==> src/rtl/ascon_pack.sv <==
// ascon_pack: shared types and constants for the ASCON permutation engine.
//   type_state   five 64-bit words S0..S4; S0 sits in the most significant
//                64 bits of the packed 320-bit vector, S4 in the least.
//   RC_TABLE     the 12 round constants, c_i = F0 - i*0F.
//   SEL_*        rounds_sel encodings.
//   legal_unroll true for rounds-per-clock values that tile every supported
//                round count exactly.
// Build option: ASCON_PERM8_EN adds p8 (rounds 4..11) and narrows the legal
// UNROLL set to {1,2}.
package ascon_pack;

  typedef logic [0:4][63:0] type_state;

  localparam int NUM_ROUNDS = 12;

  localparam logic [1:0] SEL_P12  = 2'b00;
  localparam logic [1:0] SEL_P6   = 2'b01;
  localparam logic [1:0] SEL_P8   = 2'b10;
  localparam logic [1:0] SEL_P12B = 2'b11;

  localparam logic [0:11][7:0] RC_TABLE = {
    8'hF0, 8'hE1, 8'hD2, 8'hC3, 8'hB4, 8'hA5,
    8'h96, 8'h87, 8'h78, 8'h69, 8'h5A, 8'h4B
  };

  // 5-bit S-box, index is {x0,x1,x2,x3,x4} with x0 as MSB.
  localparam logic [0:31][4:0] SBOX = {
    5'h04, 5'h0b, 5'h1f, 5'h14, 5'h1a, 5'h15, 5'h09, 5'h02,
    5'h1b, 5'h05, 5'h08, 5'h12, 5'h1d, 5'h03, 5'h06, 5'h1c,
    5'h1e, 5'h13, 5'h07, 5'h0e, 5'h00, 5'h0d, 5'h11, 5'h18,
    5'h10, 5'h0c, 5'h01, 5'h19, 5'h16, 5'h0a, 5'h0f, 5'h17
  };

  // Out-of-range indices only occur while the engine idles, where the
  // round chain output is discarded.
  function automatic logic [7:0] round_const(logic [3:0] i);
    if (i > 4'd11) return 8'h00;
    return RC_TABLE[i];
  endfunction

  function automatic logic [4:0] sbox5(logic [4:0] x);
    return SBOX[x];
  endfunction

  function automatic logic [63:0] ror64(logic [63:0] x, int n);
    return (x >> n) | (x << (64 - n));
  endfunction

  function automatic bit legal_unroll(int u);
`ifdef ASCON_PERM8_EN
    return (u == 1) || (u == 2);
`else
    return (u == 1) || (u == 2) || (u == 3) || (u == 6);
`endif
  endfunction

  // First round index r0 = 12 - N for the selected permutation.
  function automatic logic [3:0] first_round(logic [1:0] sel);
    case (sel)
      SEL_P6:            return 4'd6;
`ifdef ASCON_PERM8_EN
      SEL_P8:            return 4'd4;
`else
      SEL_P8:            return 4'd0;
`endif
      SEL_P12, SEL_P12B: return 4'd0;
      default:           return 4'd0;
    endcase
  endfunction

endpackage

==> src/rtl/ascon_round.sv <==
// ascon_round: one combinational ASCON round.
//   state  in   320  state before the round
//   round  in   4    round index i (constant c_i goes into S2[7:0])
//   result out  320  state after constant add, S-box layer and linear layer
module ascon_round
  import ascon_pack::*;
(
  input  type_state  state,
  input  logic [3:0] round,
  output type_state  result
);

  type_state added;
  type_state subst;

  // Column-wise S-box: bit c of every word forms one 5-bit column.
  function automatic type_state sbox_layer(type_state a);
    type_state  r;
    logic [4:0] v;
    r = '0;
    for (int c = 0; c < 64; c++) begin
      v = sbox5({a[0][c], a[1][c], a[2][c], a[3][c], a[4][c]});
      {r[0][c], r[1][c], r[2][c], r[3][c], r[4][c]} = v;
    end
    return r;
  endfunction

  always_comb begin
    added          = state;
    added[2][7:0]  = state[2][7:0] ^ round_const(round);
  end

  assign subst = sbox_layer(added);

  assign result[0] = subst[0] ^ ror64(subst[0], 19) ^ ror64(subst[0], 28);
  assign result[1] = subst[1] ^ ror64(subst[1], 61) ^ ror64(subst[1], 39);
  assign result[2] = subst[2] ^ ror64(subst[2],  1) ^ ror64(subst[2],  6);
  assign result[3] = subst[3] ^ ror64(subst[3], 10) ^ ror64(subst[3], 17);
  assign result[4] = subst[4] ^ ror64(subst[4],  7) ^ ror64(subst[4], 41);

endmodule

==> src/rtl/ascon_perm_engine.sv <==
// ascon_perm_engine: multi-cycle ASCON permutation with begin/end XORs and
// cipher/tag registers, UNROLL rounds per clock.
//   clock_i, reset_i       clock, synchronous active-high reset
//   start_i                request, taken only while ready_o=1
//   rounds_sel_i           00/11=p12, 01=p6, 10=p8 (p12 without the option)
//   state_i, data_i, key_i input state S0..S4, rate block, key
//   en_xor_begin_data_i    S0||S1 ^= data_i at load
//   en_xor_begin_key_i     S2||S3 ^= key_i at load
//   en_xor_end_key_i       S3||S4 ^= key after the last round
//   en_xor_end_dom_i       S4[0] ^= 1 after the last round
//   en_reg_cipher_i        cipher_o <= (S0||S1) ^ data_i at load
//   en_reg_tag_i           tag_o <= final S3||S4 after the last round
//   state_o, cipher_o, tag_o  registered results
//   ready_o                idle; done_o one-cycle completion pulse
// Build option: ASCON_PERM8_EN enables p8 (rounds 4..11), UNROLL in {1,2}.
module ascon_perm_engine
  import ascon_pack::*;
#(
  parameter int UNROLL = 1
) (
  input  logic         clock_i,
  input  logic         reset_i,
  input  logic         start_i,
  input  logic [1:0]   rounds_sel_i,
  input  type_state    state_i,
  input  logic [127:0] data_i,
  input  logic [127:0] key_i,
  input  logic         en_xor_begin_data_i,
  input  logic         en_xor_begin_key_i,
  input  logic         en_xor_end_key_i,
  input  logic         en_xor_end_dom_i,
  input  logic         en_reg_cipher_i,
  input  logic         en_reg_tag_i,
  output type_state    state_o,
  output logic [127:0] cipher_o,
  output logic [127:0] tag_o,
  output logic         ready_o,
  output logic         done_o
);

  if (!legal_unroll(UNROLL)) begin : g_bad_unroll
    $error("ascon_perm_engine: illegal UNROLL=%0d", UNROLL);
  end

  localparam logic [3:0] STEP     = 4'(UNROLL);
  localparam logic [3:0] LAST_RND = 4'(NUM_ROUNDS - UNROLL);

  typedef enum logic {IDLE, RUN} fsm_t;

  fsm_t         fsm;
  logic [3:0]   rnd;
  logic         end_key_q;
  logic         end_dom_q;
  logic         reg_tag_q;
  // Key is held with the enables so a key change mid-run cannot leak into
  // the end XOR.
  logic [127:0] key_q;

  type_state chain [UNROLL+1];
  type_state load;
  type_state finish;

  assign chain[0] = state_o;

  for (genvar k = 0; k < UNROLL; k++) begin : g_round
    logic [3:0] idx;
    assign idx = rnd + 4'(k);
    ascon_round u_round (
      .state  (chain[k]),
      .round  (idx),
      .result (chain[k+1])
    );
  end

  always_comb begin
    load = state_i;
    if (en_xor_begin_data_i) begin
      load[0] = load[0] ^ data_i[127:64];
      load[1] = load[1] ^ data_i[63:0];
    end
    if (en_xor_begin_key_i) begin
      load[2] = load[2] ^ key_i[127:64];
      load[3] = load[3] ^ key_i[63:0];
    end
  end

  always_comb begin
    finish = chain[UNROLL];
    if (end_key_q) begin
      finish[3] = finish[3] ^ key_q[127:64];
      finish[4] = finish[4] ^ key_q[63:0];
    end
    if (end_dom_q) finish[4][0] = ~finish[4][0];
  end

  always_ff @(posedge clock_i) begin
    if (reset_i) begin
      fsm       <= IDLE;
      rnd       <= '0;
      state_o   <= '0;
      cipher_o  <= '0;
      tag_o     <= '0;
      ready_o   <= 1'b1;
      done_o    <= 1'b0;
      end_key_q <= 1'b0;
      end_dom_q <= 1'b0;
      reg_tag_q <= 1'b0;
      key_q     <= '0;
    end else begin
      done_o <= 1'b0;
      case (fsm)
        IDLE: begin
          if (start_i) begin
            fsm       <= RUN;
            ready_o   <= 1'b0;
            rnd       <= first_round(rounds_sel_i);
            state_o   <= load;
            end_key_q <= en_xor_end_key_i;
            end_dom_q <= en_xor_end_dom_i;
            reg_tag_q <= en_reg_tag_i;
            key_q     <= key_i;
            // Cipher always sees the data XOR, independent of the begin XOR.
            if (en_reg_cipher_i) cipher_o <= {state_i[0], state_i[1]} ^ data_i;
          end
        end
        RUN: begin
          if (rnd == LAST_RND) begin
            state_o <= finish;
            if (reg_tag_q) tag_o <= {finish[3], finish[4]};
            fsm     <= IDLE;
            ready_o <= 1'b1;
            done_o  <= 1'b1;
            rnd     <= '0;
          end else begin
            state_o <= chain[UNROLL];
            rnd     <= rnd + STEP;
          end
        end
      endcase
    end
  end

endmodule

==> config.mk <==
export PLATFORM = asap7
export DESIGN_NAME = ascon_perm_engine
export DESIGN_NICKNAME = d
export VERILOG_FILES = /design/src/rtl/ascon_pack.sv /design/src/rtl/ascon_round.sv /design/src/rtl/ascon_perm_engine.sv
export SDC_FILE = /design/constraint.sdc
export NUM_CORES = 2
export LEC_CHECK = 0
export ABC_AREA = 1
export BUFFER_PORTS_ARGS = -buffer_cell BUFx2_ASAP7_75t_R
export CAP_MARGIN = 5
export CORE_MARGIN = 1.2
export CORE_UTILIZATION = 48
export CORNER = TC
export CTS_CLUSTER_DIAMETER = 15
export CTS_CLUSTER_SIZE = 24
export DETAILED_ROUTE_END_ITERATION = 16
export GPL_TIMING_DRIVEN = 0
export PLACE_DENSITY = 0.76
export SYNTH_ARGS = -nofsm -noshare
export SYNTH_HDL_FRONTEND = slang
export SYNTH_SLANG_ARGS = --single-unit
==> constraint.sdc <==
# times in ps, capacitances in fF
create_clock -name clock_i -period 408 [get_ports clock_i]
set_input_delay 20.4 -clock clock_i [delete_from_list [all_inputs] [get_ports clock_i]]
set_output_delay 20.4 -clock clock_i [all_outputs]
set_load 5 [all_outputs]
# After elaboration in Yosys (flattened, before gate mapping)
# Memories as Yosys holds them, arrays and structs flattened.
# Cells that the tools add are included.
# totals
ff_bits,714
mem_bits_ro,10368
inputBits,587
output_inout_bits,578
wordCells,406
n_memories,65
# memory_table
memory,depth,word_bits,read_ports,rd_ports_with_merged_regs,wr,line_no,source
(name not given),32,5,1,0,0,ascon_pack.sv:42,return SBOX[x];
(name not given),32,5,1,0,0,ascon_pack.sv:42,
(name not given),32,5,1,0,0,ascon_pack.sv:42,
(name not given),32,5,1,0,0,ascon_pack.sv:42,
(name not given),32,5,1,0,0,ascon_pack.sv:42,
(name not given),32,5,1,0,0,ascon_pack.sv:42,
+59 memories,n/a,n/a,n/a,n/a,n/a,n/a,
# op_classes
add_sub_neg,1
n_lt_le_gt_ge,66
n_eq_ne,6
muxes,151
n_bitwise,95
n_reduce_logical,7
# op_table
operator,count
$xor A64 B64 Y64,16
$mux W5,128
$pmux W320 S2,1
$mux W128,4
$ge A6 B6 Y1 const B,64
$not A5 Y6,64
$mux W320,1
$xor A128 B128 Y128,1
$or A23 B64 Y64,1
$or A25 B64 Y64,1
$or A3 B64 Y64,1
$or A36 B64 Y64,1
$or A45 B64 Y64,1
$or A47 B64 Y64,1
$or A54 B64 Y64,1
$or A57 B64 Y64,1
$or A58 B64 Y64,1
$or A63 B64 Y64,1
$mux W8,4
$pmux W4 S2,2
$mux W4,2
$xor A8 B8 Y8,1
$mux W1,7
$reduce_and A3 Y1,2
15 further kinds,19

# Longest topological paths before layout
# logic_depth
ltp_word,19
mapped_depth,12
ltp_nobuf,11

# By module
# From an unflattened synthesis, not the netlist that was laid out.
# hier_totals
hier_cells,7038
hier_area_um2,875.383
# by_module_without_submodules
mod,instances,cells_per_inst,area_per_inst_um2,seq_area_each_um2
ascon_perm_engine,1,4905,607.344,208.202
ascon_round,1,2133,268.039,0.000

# Worst setup path before layout
# OpenSTA, ideal clock, no wires.
# synth_path
path_kind,register to register
from,register rnd[0]
to,register tag_o[118]
setup_ps,20.8
t_arrival_ps,302.7
required_time_ps,387.2
path_slack_ps,84.5
stages_incl_launch_ff,12
path_buffers,0
period_less_slack_ps,323.5
cell_sequence,DFFHQNx1 -> INVx1 -> OAI21x1 -> NAND2x1 -> INVx1 -> OAI21x1 -> NAND3x1 -> NAND2x1 -> XOR2x2 -> NOR2x1 -> NOR2x1 -> AOI21x1
# synth_via
elab_chain_cells,15
word_cells_on_any_way,24
classes_between,order compare (1); eq/ne (1); mux (9); bitwise (9); reduce/logical (1); memory (3)
# synth_rtl
item,line_no,source
"start, declared",ascon_perm_engine.sv:51,logic [3:0] rnd;
"start signal, assigned",ascon_perm_engine.sv:116,rnd <= first_round(rounds_sel_i);
"start signal, assigned",ascon_perm_engine.sv:136,rnd <= rnd + STEP;
$not A4 Y5 (not written as such),ascon_pack.sv:38,return RC_TABLE[i];
$mem_v2 Z16 W8,n/a,
$mux W8 (not written as such) (2 in a row),ascon_pack.sv:38,
$mux W8,ascon_pack.sv:38,
$xor A8 B8 Y8,ascon_round.sv:30,added[2][7:0] = state[2][7:0] ^ round_const(round);
$not A5 Y6 (not written as such),ascon_pack.sv:42,
$mem_v2 Z32 W5,n/a,
$mux W5 (not written as such) (2 in a row),ascon_pack.sv:42,
$or A54 B64 Y64,ascon_pack.sv:46,return (x >> n) | (x << (64 - n));
$xor A64 B64 Y64 (2 in a row),ascon_round.sv:38,"assign result[3] = subst[3] ^ ror64(subst[3], 10) ^ ror64(subst[3], 17);"
$xor A64 B64 Y64,ascon_perm_engine.sv:90,finish[3] = finish[3] ^ key_q[127:64];
$mux W128,ascon_perm_engine.sv:89,if (end_key_q) begin
"end signal, assigned",ascon_perm_engine.sv:129,"if (reg_tag_q) tag_o <= {finish[3], finish[4]};"
"end, declared",ascon_perm_engine.sv:36,"output logic [127:0] tag_o,"
# Several ways; a longest one is shown, not always the timed one. The select of a mux whose other input is x is not followed.
# A chain may end at the register's enable or synchronous reset.

# Worst setup path after layout
# layout_path
from,register fsm
to,register state_o[207] (netlist name)
# layout_via
elab_chain_cells,2
word_cells_on_any_way,3
classes_between,eq/ne (1); mux (1); bitwise (1)
# layout_rtl
item,line_no,source
"start, declared",ascon_perm_engine.sv:50,fsm_t fsm;
"start signal, assigned",ascon_perm_engine.sv:98,fsm <= IDLE;
"start signal, assigned",ascon_perm_engine.sv:114,fsm <= RUN;
"start signal, assigned",ascon_perm_engine.sv:130,fsm <= IDLE;
$not A1 Y1 (no line),n/a,
$pmux W320 S2 / $ne A2 B2 Y1 (equally long branches),n/a,
"end signal, assigned",ascon_perm_engine.sv:117,state_o <= load;
"end signal, assigned",ascon_perm_engine.sv:128,state_o <= finish;
"end signal, assigned",ascon_perm_engine.sv:135,state_o <= chain[UNROLL];
"end, declared",ascon_perm_engine.sv:34,"output type_state state_o,"
# Several ways; a longest one is shown, not always the timed one.

==> impl_metrics.json <==
{
  "overflow": 0,
  "rsz0062_at_grt": "no",
  "io_buffers": 1163,
  "n_fill_cell": 8726,
  "drtAntennaViolNets": 0,
  "hold_violations": 0,
  "start_util_pct": 48.4,
  "synth.top_cells.by_area": "DFFHQNx1, XOR2x2, OA21x2",
  "synthXorXnorAreaFrac_pct": 24.5,
  "post-dp-hpwl_um": 35100,
  "antenna_cells": 0,
  "multiInputGateArea_um2": 593,
  "synth_cell_type_count": 36,
  "finalCritPeriodShare_pct": 103,
  "start_kind": "register",
  "grt_pass1_wl_um": 55500,
  "total_power_mw": 20.3,
  "cts_made_buffers": 37,
  "setup_tns_ps": -28.2,
  "area_growth_syn_to_layout_pct": 25.6,
  "async_flop_share_pct": 0,
  "hp-class": "input pin to register",
  "clock.fmax_mhz": 2390,
  "synth.yosys.seq_area_share_pct": 23.8,
  "routabilityCongestion": 0.751,
  "wl_per_cell_um": 4.20,
  "grt_pass1_vias": 72300,
  "synthCells": 7121,
  "ios": 1165,
  "layout-drive-gt1-share_pct": 56.1,
  "grt_max_degree": 25,
  "avgSynthCellArea_um2": 0.123,
  "dieArea_um2": 2030,
  "yosys_warnings": 1,
  "drt-total-wl_um": 42900,
  "cts_htree_levels": 2,
  "first_iter_violations": 1559,
  "crit_required_ps": 484,
  "drv_slew": 0,
  "cts_sinks": 714,
  "yosys.area.top_type": "DFFHQNx1",
  "syn_area_um2": 873,
  "outcome": "finished, violations left",
  "fp.dieW_um": 45.1,
  "cp_data_arrival_time_ps": 495,
  "synth_nets": 7708,
  "core_um2": 1810,
  "synth-adder-area-share_pct": 0,
  "violations": "setup timing",
  "synth_comb_area_leader": "compound AO/OA/AOI/OAI gates",
  "instances_no_fill": 10200,
  "cts_tree": "done",
  "crit_path_max_fanout": 10,
  "end_kind": "register",
  "fin_ws_ps": -10.6,
  "root_buffer": "BUFx16f",
  "cap_violations": 0,
  "clockBufferDepth": 3,
  "setup_viol": 12,
  "whs_ps": 5.97,
  "clk_latency_ps": 100,
  "peakVddDrop_mv": 8.60,
  "clock_skew_ps": 15.6,
  "synth_compound_area_share_pct": 30.7,
  "period_minus_slack_ps": 419,
  "clk_pin_slew_worst_paths_ps": 22,
  "drtPass1Iterations": 6,
  "rows": 157,
  "worst_slew_pin_slew_ps": 133,
  "drcViolationCount": 0,
  "ys_seq_elements": 714,
  "p_leak_nw": 931,
  "p_per_area_nw_per_um2": 18500,
  "postCtsSetupBuffers": 0,
  "slew_headroom_pct": 58.3,
  "finalNetCount": 10400,
  "vias": 85900,
  "synthMostInstantiatedCell": "XOR2x2",
  "synthSimpleGateAreaFrac_pct": 12.7,
  "synth_common_cells": "XOR2x2, INVx1, AO21x1",
  "critical_path_class": "register to register",
  "routed_via_density": 8.41,
  "synth_top_area_share_pct": 23.8,
  "placedCellCount": 8677,
  "seqCellArea_um2": 208,
  "ys.flop_type": "DFFHQNx1",
  "track_usage_pct": 24.0,
  "dieHeight_um": 45.1
}
worst paths after layout:
kind                      from      endpoint  slack (ps)  cells past startpoint
setup / recovery           fsm  state_o[207]         -11                      9
hold / removal     state_i[10]   state_o[10]           6                      6
setup reg to reg           fsm  state_o[207]         -11                      9
hold reg to reg   cipher_o[44]  cipher_o[44]          54                      1
worst max-delay path, stage by stage, from the launching register on:
cell and delay [ps]:
DFFHQNx1 50, BUFx2 38, INVx1 40, BUFx2 51, BUFx2 65, BUFx5 54, OAI21x1 18, AO21x1 28
AOI21x1 13, BUFx2 23
where the power goes:
part	leakage (nW)	internal (mW)	switching (mW)
clock	28.0	0.916	0.826
combinational	742	7.27	8.27
sequential	161	2.53	0.472
cell usage in the layout (no fill, tap or decap), types with 3 or more instances in the layout:
cell type	instances
BUFx5	5
BUFx6f	3
INVx1	802
NAND2x1	412
AND2x2	119
OR2x2	13
NOR2x1	571
BUFx4f	8
NAND3x1	11
AO21x1	762
NAND2x2	4
OAI21x1	297
OA22x2	15
AO22x1	44
AOI21x1	528
INVx2	4
XOR2x2	1053
DFFHQNx1	714
BUFx2	3115
OR3x1	10
BUFx3	14
XNOR2x2	274
BUFx16f	5
NOR2x2	6
BUFx24	33
OA21x2	742
OA211x2	85
AOI221x1	57
AND3x1	92
NOR3x1	4
XOR2x1	6
through the flow:
| stage | instance area [µm²] | worst slack [ps] | utilization [%] |
|---|---|---|---|
| floorplan | 873 | 84.5 | - |
| detailed placement | 969 | -10.1 | 53.7 |
| global route | 1100 | 1.54 | 60.7 |
| CTS | 1100 | 9.09 | 60.7 |
| global placement | 969 | -7.74 | 53.7 |
| finish | 1100 | -10.6 | 60.7 |
flip-flops by register name (all words and copies together), names as in the netlist:
name and count:
reg_tag_q 1, ready_o 1, state_o 320, tag_o 128, fsm 1, key_q 128
end_key_q 1, rnd 4, done_o 1, cipher_o 128, end_dom_q 1
cell type report:
class	instances	area share, %
plain buffers	491	3.37
clock buffers	38	1.46
clock inverters	8	0.206
inverters	808	3.23
multi-input cells	5108	54.0
flip-flops and latches	714	19.0
well taps	393	1.04
repair buffers	2656	17.7
cells by family after synthesis:
| logic type | count (synthesis) |
|---|---|
| xor gates and xnor gates | 1333 |
| DFF | 714 |
| AOI/OAI and AO/OA | 2531 |
| buffers and inverters | 1299 |
| and+or+nand+nor | 1244 |
per-layer routing:
| layer | GRT usage, % | up-vias | share of wire (%) | wire, µm |
|---|---|---|---|---|
| M3 | 45.7 | 10400 | 44 | 18900 |
| M7 | 0.0920 | - | 0.049 | 21 |
| M4 | 15.3 | 1930 | 20 | 8630 |
| M5 | 13.4 | 83 | 9.5 | 4070 |
| M6 | 0 | 5 | 0.19 | 82 |
| M1 | - | 28400 | - | - |
| M2 | 44.1 | 45100 | 26 | 11200 |
what timing repair did:
| action | CTS | global route |
|---|---|---|
| hold buffers | 1493 | 0 |
| endpoints found under the hold margin | 579 | 0 |
| endpoints found under the setup margin | 29 | 29 |
| gates resized for setup | 3 | 4 |
(Power assumes the default switching activity.)
